--- src/rtl/request_latch.sv ---
// request_latch: front end of the elevator controller.
// Synchronizes and debounces the raw car (internal) and hall (external) buttons
// for floors 1-9, latches each qualified press as a sticky pending request, and
// runs a door dwell at any requested floor the car reaches. When the dwell
// completes, the requests for that floor are cleared.
//
// Optional feature macro: REQ_CANCEL_EN
//   defined   : a press on an already-set internal request bit clears it (toggle)
//   undefined : repeat presses are ignored; bits clear only through service
//
// Ports
//   clk                in   system clock, rising edge
//   reset              in   asynchronous, active-high; clears all state
//   int_buttons[8:0]   in   raw car buttons, bit n = floor n+1, asynchronous
//   ext_buttons[8:0]   in   raw hall buttons, bit n = floor n+1, asynchronous
//   current_floor[3:0] in   1..9 = at that floor, 0 or >9 = between floors
//   internal_requests  out  latched pending car requests
//   external_requests  out  latched pending hall requests
//   door_open          out  high while dwelling at a requested floor
//   serviced           out  one-cycle pulse when a floor's requests are cleared
module request_latch #(
  parameter int unsigned DEBOUNCE_CYCLES = 4,
  parameter int unsigned DWELL_CYCLES    = 8,
  parameter int unsigned CNT_W           = 8
) (
  input  logic       clk,
  input  logic       reset,
  input  logic [8:0] int_buttons,
  input  logic [8:0] ext_buttons,
  input  logic [3:0] current_floor,
  output logic [8:0] internal_requests,
  output logic [8:0] external_requests,
  output logic       door_open,
  output logic       serviced
);

  localparam int unsigned NUM_FLOORS = 9;
  localparam int unsigned NUM_BTN    = 2 * NUM_FLOORS;
  localparam logic [CNT_W-1:0] DEB_MAX  = CNT_W'(DEBOUNCE_CYCLES);
  localparam logic [CNT_W-1:0] DEB_LAST = CNT_W'(DEBOUNCE_CYCLES - 1);
  localparam logic [CNT_W-1:0] DWELL_LOAD = CNT_W'(DWELL_CYCLES - 1);

  typedef enum logic {
    IDLE  = 1'b0,
    DWELL = 1'b1
  } state_t;

  state_t                  state_q, state_d;
  logic [NUM_BTN-1:0]      sync1_q, sync1_d;
  logic [NUM_BTN-1:0]      sync2_q, sync2_d;
  logic [CNT_W-1:0]        deb_cnt_q [NUM_BTN];
  logic [CNT_W-1:0]        deb_cnt_d [NUM_BTN];
  logic [NUM_FLOORS-1:0]   int_req_q, int_req_d;
  logic [NUM_FLOORS-1:0]   ext_req_q, ext_req_d;
  logic [3:0]              floor_q, floor_d;
  logic [CNT_W-1:0]        dwell_q, dwell_d;
  logic                    door_open_q, door_open_d;
  logic                    serviced_q, serviced_d;

  logic [NUM_BTN-1:0]      press_c;
  logic                    floor_valid_c;
  logic [NUM_FLOORS-1:0]   floor_oh_c;
  logic [NUM_FLOORS-1:0]   clear_c;

  // Synchronizers and per-button debounce counters; press_c pulses on the
  // edge where a counter reaches DEBOUNCE_CYCLES, then the counter saturates.
  always_comb begin
    sync1_d = {ext_buttons, int_buttons};
    sync2_d = sync1_q;
    for (int i = 0; i < NUM_BTN; i++) begin
      press_c[i]   = 1'b0;
      deb_cnt_d[i] = deb_cnt_q[i];
      if (!sync2_q[i]) begin
        deb_cnt_d[i] = '0;
      end else if (deb_cnt_q[i] != DEB_MAX) begin
        deb_cnt_d[i] = deb_cnt_q[i] + CNT_W'(1);
        press_c[i]   = (deb_cnt_q[i] == DEB_LAST);
      end
    end
  end

  // Current floor decode: one-hot of the floor the car sits at, or zero.
  always_comb begin
    floor_valid_c = (current_floor >= 4'd1) && (current_floor <= 4'd9);
    floor_oh_c    = '0;
    if (floor_valid_c) begin
      floor_oh_c = NUM_FLOORS'(1) << (current_floor - 4'd1);
    end
  end

  // Service FSM plus request bookkeeping; a clear on the service edge wins
  // over a press for the same floor on that edge.
  always_comb begin
    state_d     = state_q;
    floor_d     = floor_q;
    dwell_d     = dwell_q;
    door_open_d = 1'b0;
    serviced_d  = 1'b0;
    clear_c     = '0;

    case (state_q)
      IDLE: begin
        if (floor_valid_c && |((int_req_q | ext_req_q) & floor_oh_c)) begin
          state_d     = DWELL;
          floor_d     = current_floor;
          dwell_d     = DWELL_LOAD;
          door_open_d = 1'b1;
        end
      end
      DWELL: begin
        if (current_floor != floor_q) begin
          // Car left mid-dwell: abandon without clearing.
          state_d = IDLE;
        end else if (dwell_q == '0) begin
          state_d    = IDLE;
          serviced_d = 1'b1;
          clear_c    = NUM_FLOORS'(1) << (floor_q - 4'd1);
        end else begin
          dwell_d     = dwell_q - CNT_W'(1);
          door_open_d = 1'b1;
        end
      end
      default: begin
        state_d = IDLE;
      end
    endcase

`ifdef REQ_CANCEL_EN
    int_req_d = int_req_q ^ press_c[NUM_FLOORS-1:0];
`else
    int_req_d = int_req_q | press_c[NUM_FLOORS-1:0];
`endif
    ext_req_d = ext_req_q | press_c[NUM_BTN-1:NUM_FLOORS];
    int_req_d = int_req_d & ~clear_c;
    ext_req_d = ext_req_d & ~clear_c;
  end

  // All state, including the FSM and its registered outputs.
  always_ff @(posedge clk or posedge reset) begin
    if (reset) begin
      state_q     <= IDLE;
      sync1_q     <= '0;
      sync2_q     <= '0;
      for (int i = 0; i < NUM_BTN; i++) begin
        deb_cnt_q[i] <= '0;
      end
      int_req_q   <= '0;
      ext_req_q   <= '0;
      floor_q     <= '0;
      dwell_q     <= '0;
      door_open_q <= 1'b0;
      serviced_q  <= 1'b0;
    end else begin
      state_q     <= state_d;
      sync1_q     <= sync1_d;
      sync2_q     <= sync2_d;
      for (int i = 0; i < NUM_BTN; i++) begin
        deb_cnt_q[i] <= deb_cnt_d[i];
      end
      int_req_q   <= int_req_d;
      ext_req_q   <= ext_req_d;
      floor_q     <= floor_d;
      dwell_q     <= dwell_d;
      door_open_q <= door_open_d;
      serviced_q  <= serviced_d;
    end
  end

  assign internal_requests = int_req_q;
  assign external_requests = ext_req_q;
  assign door_open         = door_open_q;
  assign serviced          = serviced_q;

endmodule

--- config.mk ---
export PLATFORM = ihp-sg13g2
export DESIGN_NAME = request_latch
export DESIGN_NICKNAME = d
export VERILOG_FILES = /design/src/rtl/request_latch.sv
export SDC_FILE = /design/constraint.sdc
export NUM_CORES = 1
export LEC_CHECK = 0
export BUFFER_PORTS_ARGS = -buffer_cell sg13g2_buf_2
export CAP_MARGIN = 0
export CORE_ASPECT_RATIO = 1.2
export CORE_MARGIN = 24
export CORE_UTILIZATION = 30
export CTS_BUF_LIST = sg13g2_buf_4 sg13g2_buf_8
export DETAILED_ROUTE_END_ITERATION = 8
export GPL_TIMING_DRIVEN = 0
export SYNTH_ARGS = -nofsm -noshare
export SYNTH_HDL_FRONTEND = slang
export SYNTH_SLANG_ARGS = --single-unit
export TNS_END_PERCENT = 1
--- constraint.sdc ---
create_clock -name clk -period 5.6 [get_ports clk]
set_clock_uncertainty 0.15 [all_clocks]
set_input_delay 1.12 -clock clk [delete_from_list [all_inputs] [get_ports clk]]
set_output_delay 1.12 -clock clk [all_outputs]
set_load 0.01 [all_outputs]
==> results of run 1 <==
==> metal layers <==
metal	share of wire [%]	vias up	track usage, %	wire [um]
Metal1	-	3323	-	-
Metal2	58	2615	10.5	14100
Metal3	41	52	5.97	10000
Metal4	1.3	0	0.0423	312
Metal5	0	-	0	0
==> synthesized netlist by cell type (all sizes together) <==
cell | count | share of area [%]
and3 | 1 | 0.075
a21o | 4 | 0.30
nor2b | 24 | 1.3
nand2b | 8 | 0.46
dfrbpq | 212 | 61
buf | 23 | 1.0
mux2 | 4 | 0.43
or2 | 6 | 0.32
a221oi | 3 | 0.26
nand3 | 56 | 3.0
xor2 | 43 | 3.7
a22oi | 2 | 0.13
nand4 | 18 | 1.2
nor2 | 105 | 4.5
and2 | 122 | 6.5
o21ai | 12 | 0.64
a21oi | 31 | 1.7
nor3 | 9 | 0.61
nand2 | 58 | 2.6
nand3b | 3 | 0.22
xnor2 | 83 | 7.1
inv | 33 | 1.1
or3 | 2 | 0.15
nor4 | 26 | 1.9
==> through the flow <==
| stage | total power, mW | cell area [um^2] | setup slack, ns |
|---|---|---|---|
| after floorplan | 2.30 | 17000 | 0.531 |
| after global placement | 2.34 | 17400 | -1.04 |
| after detailed placement | 2.33 | 17700 | 3.07 |
| after CTS | 3.13 | 18500 | 3.35 |
| after global routing | 3.20 | 18500 | 3.29 |
| final | 3.11 | 18500 | 3.37 |
==> flip-flops by register name, indices dropped and copies added (netlist names) <==
name,flops
external_requests,9
door_open,1
deb_cnt_q,144
internal_requests,9
floor_q,4
serviced,1
dwell_q,8
sync1_q,18
sync2_q,18
==> cells by family (layout without fill, tap and decap cells) <==
logic type | after synthesis | after routing
AO/OA/AOI/OAI | 52 | 52
XOR/XNOR | 126 | 126
buffers and inverters | 56 | 175
flip-flops | 212 | 212
multiplexers | 4 | 4
AND/OR/NAND/NOR | 438 | 438
==> worst reg2reg max path: cells and delay by family (launching register included) <==
kind                   cells  stage delay (ns)
XOR/XNOR                   1             0.16
flip-flops                 1             0.17
AND/OR/NAND/NOR            5             0.80
buffers and inverters      2             0.26
==> power by group <==
part           internal (mW)  switching (mW)
combinational         0.0720          0.0920
sequential              2.10          0.0390
clock                  0.436           0.362
==> worst max path at each step <==
stage | end | from | slack, ns
2_1_floorplan | deb_cnt_q[0] | reset | 0.53
3_3_place_gp | sync1_q[6] | reset | -1.04
3_5_place_dp | deb_cnt_q[38] | reset | 3.07
4_1_cts | deb_cnt_q[36] | reset | 3.35
5_1_grt | door_open | reset | 3.29
6_report | floor_q[0] | current_floor[1] | 3.37
==> area by class of cell <==
type,instances,area share (%)
sequential,212,56.1
multi-input combinational,620,33.9
clock inverter,1,0.0588
clock buffer,33,4.21
buffer,23,0.951
timing repair buffer,85,3.72
inverter,33,1.00
==> metrics, run 1 <==
Resize count post-CTS 0; Worst-path clk slew 0.03 ns; RePlAce Congestion roughly 0.45; Worst Setup Path Type in -> reg; worst hold path class reg -> reg; final hold viol count 0; die width roughly 270 um; post-synthesis sequential area ratio 61.0%; Reg area 0.0104 mm^2; ant diodes 0; CP Data Arrival Time 2.23 ns; combinational family with the most area after synthesis simple AND/OR/NAND/NOR gates; count of final setup violators 0; pin count of the biggest net entering global routing 9; mux contribution to synthesized area 0.426%; num ports 44; post-synthesis xor/xnor area fraction between 10% and 20%; Final nets 1031; non-filler cells, final ~1000; synthesized area 0.0170 mm^2; #FFs+latches synth 212; CP peak stage delay 0.25 ns; Initial Util 30.5%; vias in the first global route 6219; Crit path depth 7; smallest hold slack 0.0413 ns; CP required 5.60 ns; initial antenna violation count 0; Mapped Cells 888; pins over their fanout limit 0; Period Utilization, post-route 39.8%; Worst Reg-to-Reg Cells 8; P&R area growth vs syn 8.67%; # clock sinks between 200 and 250; n_taps 0; DRT Pass-1 Iters 4; CP max-delay cell nor3_1; Hold Path Stages 0; Slew Viols, Final 0; maximum fanout along the worst path 8; Setup Fix Bufs, Post-CTS 0; Fmax 0.449 GHz; Setup TNS 0 ns; pwr dens 168 mW/mm^2; RSZ-0062 raised after global routing no; # hold bufs at CTS 0; Rel. slew slack between 80% and 90%; Synth Warn # 1; average wire per standard cell 24.3 um; Tmin final 2.23 ns; Yosys cell types 32; # rows 68; Peak supply drop 1.83 mV; CTS tree done; first-pass GRT wire length 39.3 mm; outcome completed; most frequent cells in the layout dfrbpq_1 (212), and2_1 (122), nor2_1 (104); detailed router's first-iteration violation count 229; Die Height 309 um; placed cell count 973; H-tree lvl count 2; Routed Antenna Nets 0; CP cell instances buf_2 -> buf_1 -> nor3_1 -> nor4_1 -> nand2_2 -> nor2b_1 -> mux2_1; Slew @ Worst Pin 0.262 ns; ratio of cells with drive above 1 in the final layout 9.24%; vias per cell around 5.9; DIE AREA approximately 0.082 mm^2; drt drc 0; Crit. End Element register; number of port buffers 39; min-delay src sync1_q[1]; syn_area_per_cell 19.2 um^2; Worst Hold Path EP sync2_q[1]; simple-gate area share of the yosys netlist between 20% and 30%; fill count 3530; final wirelength roughly 24 mm; Overflow after GRT 0; Compound-Gate Fraction of Synth Area around 3.0%; Total Routing Usage GR 4.00%; max_cap viols 0; RR Endpoint internal_requests[6]; routed via count 5990; startpoint type of the worst setup path input pin; most common cell after layout, fill and taps aside dfrbpq_1; CP delay by family, top simple AND/OR/NAND/NOR gates; Bufs and invs on worst path 2; Multi-input gate area between 0.006 and 0.007 mm^2; worst reg-to-reg setup slack 3.95 ns; Final Util about 33%; total core area 0.0559 mm^2; clk buf depth 3; LEAKAGE between 2000 and 2500 nW; Synthesized Nets between 900 and 1000; Skew-Pair Late Insertion Delay 0.27 ns; Num CTS Buffers 32; dpl hpwl 18.2 mm; CTS root buf buf_8; Critical R2R Launch floor_q[2]
No activity file was read; power rests on OpenSTA's default activity.
==> run 2: changes to the inputs <==
==> constraint.sdc (replaced) <==
create_clock -name clk -period 2.1 [get_ports clk]
set_clock_uncertainty 0.15 [all_clocks]
set_input_delay 0.42 -clock clk [delete_from_list [all_inputs] [get_ports clk]]
set_output_delay 0.42 -clock clk [all_outputs]
set_load 0.01 [all_outputs]
==> metrics, run 2 (same netlist as run 1, synthesis figures left out) <==
most frequent cells in the layout dfrbpq_1 (212), and2_1 (122), nor2_1 (104); Routed Antenna Nets 0; Fmax about 0.62 GHz; RR Endpoint internal_requests[6]; Slew Viols, Final 0; Area after DPL 0.0177 mm^2; Worst Setup Path Type in -> async; Largest register FFs 144; placed cell count 973; Skew-Pair Late Insertion Delay between 0.2 and 0.3 ns; CP required 2.03 ns; most common cell after layout, fill and taps aside dfrbpq_1; Total Routing Usage GR 4.06%; Final Cell Area 0.0185 mm^2; count of final setup violators 0; smallest hold slack ~0.042 ns; ratio of cells with drive above 1 in the final layout 9.33%; non-filler cells, final 1007; CTS tree done; Die Height 309 um; pin count of the biggest net entering global routing 9; RSZ-0062 raised after global routing no; CTS root buf buf_8; RePlAce Congestion roughly 0.45; ant diodes 0; Critical R2R Launch floor_q[2]; vias in the first global route 6314; most flop-heavy register deb_cnt_q; CP max-delay cell buf_1; Worst Hold Path EP sync2_q[16]; number of port buffers 39; final hold viol count 0; DIE AREA 0.0820 mm^2; vias per cell 5.97; # rows between 60 and 70; Rel. slew slack 88.9%; Setup Fix Bufs, Post-CTS 0; startpoint type of the worst setup path input pin; Worst-path clk slew 0.03 ns; Final nets 1031; n_taps 0; Initial Util a little under a third; dpl hpwl 18.4 mm; drt drc 0; CP cell instances buf_2 -> inv_4 -> buf_1 -> buf_1 -> buf_1 -> buf_1 -> buf_1; min-delay src sync1_q[16]; Overflow after GRT 0; outcome completed; total core area 0.0559 mm^2; overall power ~8.3 mW; Metal4 routed wirelength between 150 and 200 um; # clock sinks 212; Critical Path Most Common Cell buf_1; initial antenna violation count 0; CP peak stage delay 0.26 ns; uppermost layer routed Metal5; crit path launch reset; # hold bufs at CTS 0; Slew @ Worst Pin 0.278 ns; CP Data Arrival Time about 1.6 ns; worst reg-to-reg setup slack ~0.5 ns; H-tree lvl count 2; DR WL Metal3 10.0 mm; die width 265 um; num ports 44; routed via count 6016; DRT Pass-1 Iters 4; first-pass GRT wire length 40.0 mm; maximum fanout along the worst path 8; DRT Metal2 WL roughly 14 mm; worst hold path class reg -> reg; Hold Path Stages 0; P&R area growth vs syn 8.71%; Tmin final 1.62 ns; detailed router's first-iteration violation count 239; clk buf depth 3; Peak supply drop roughly 4.1 mV; pwr dens ~450 mW/mm^2; LEAKAGE 2430 nW; Largest regs deb_cnt_q: 144 flops, sync1_q: 18 flops, sync2_q: 18 flops; Period Utilization, post-route 77.2%; max_cap viols 0; pins over their fanout limit 0; Num CTS Buffers 32; average wire per standard cell 24.5 um; Resize count post-CTS 0; Crit. End Element async pin; final wirelength 24.7 mm; Worst Reg-to-Reg Cells 8
-- run 2: final cells by class --
| class | instances | area, um^2 |
|---|---|---|
| Fill cell | 3569 | 37400 |
| Sequential cell | 212 | 10400 |
| Multi-Input combinational cell | 620 | 6280 |
| Clock buffer | 33 | 778 |
| Timing Repair Buffer | 85 | 688 |
| Inverter | 33 | 191 |
| Buffer | 23 | 176 |
| Clock inverter | 1 | 10.9 |
-- run 2: worst max path at each step --
stage	end	slack (ns)	cells after the start
final	external_requests[6]	0.48	7
after global routing	internal_requests[6]	0.34	8
after CTS	deb_cnt_q[95]	0.45	7
after detailed placement	deb_cnt_q[20]	0.16	7
after global placement	sync1_q[6]	-0.16	2
after floorplan	deb_cnt_q[0]	0.39	1
-- run 2: power by group --
| group | switching, mW | internal [mW] |
|---|---|---|
| combinational | 0.246 | 0.192 |
| clock | 0.960 | 1.16 |
| sequential | 0.104 | 5.61 |
| total | 1.31 | 6.96 |
-- run 2: stage by stage --
step	worst slack, ns	TNS [ns]	util [%]
6_report	0.478	0	33.1
5_1_grt	0.342	0	33.1
4_1_cts	0.446	0	33.1
3_5_place_dp	0.160	0	31.7
3_3_place_gp	-0.158	-19.01	31.1
2_1_floorplan	0.391	0	-
-- run 2: per-layer routing --
layer,vias up,track usage [%]
Metal1,3319,-
Metal2,2648,10.7
Metal3,47,6.01
Metal5,-,0
Metal4,2,0
-- run 2: critical path, delay by kind of cell --
family,cells,cell delay (ns)
buf+inv,7,1.14
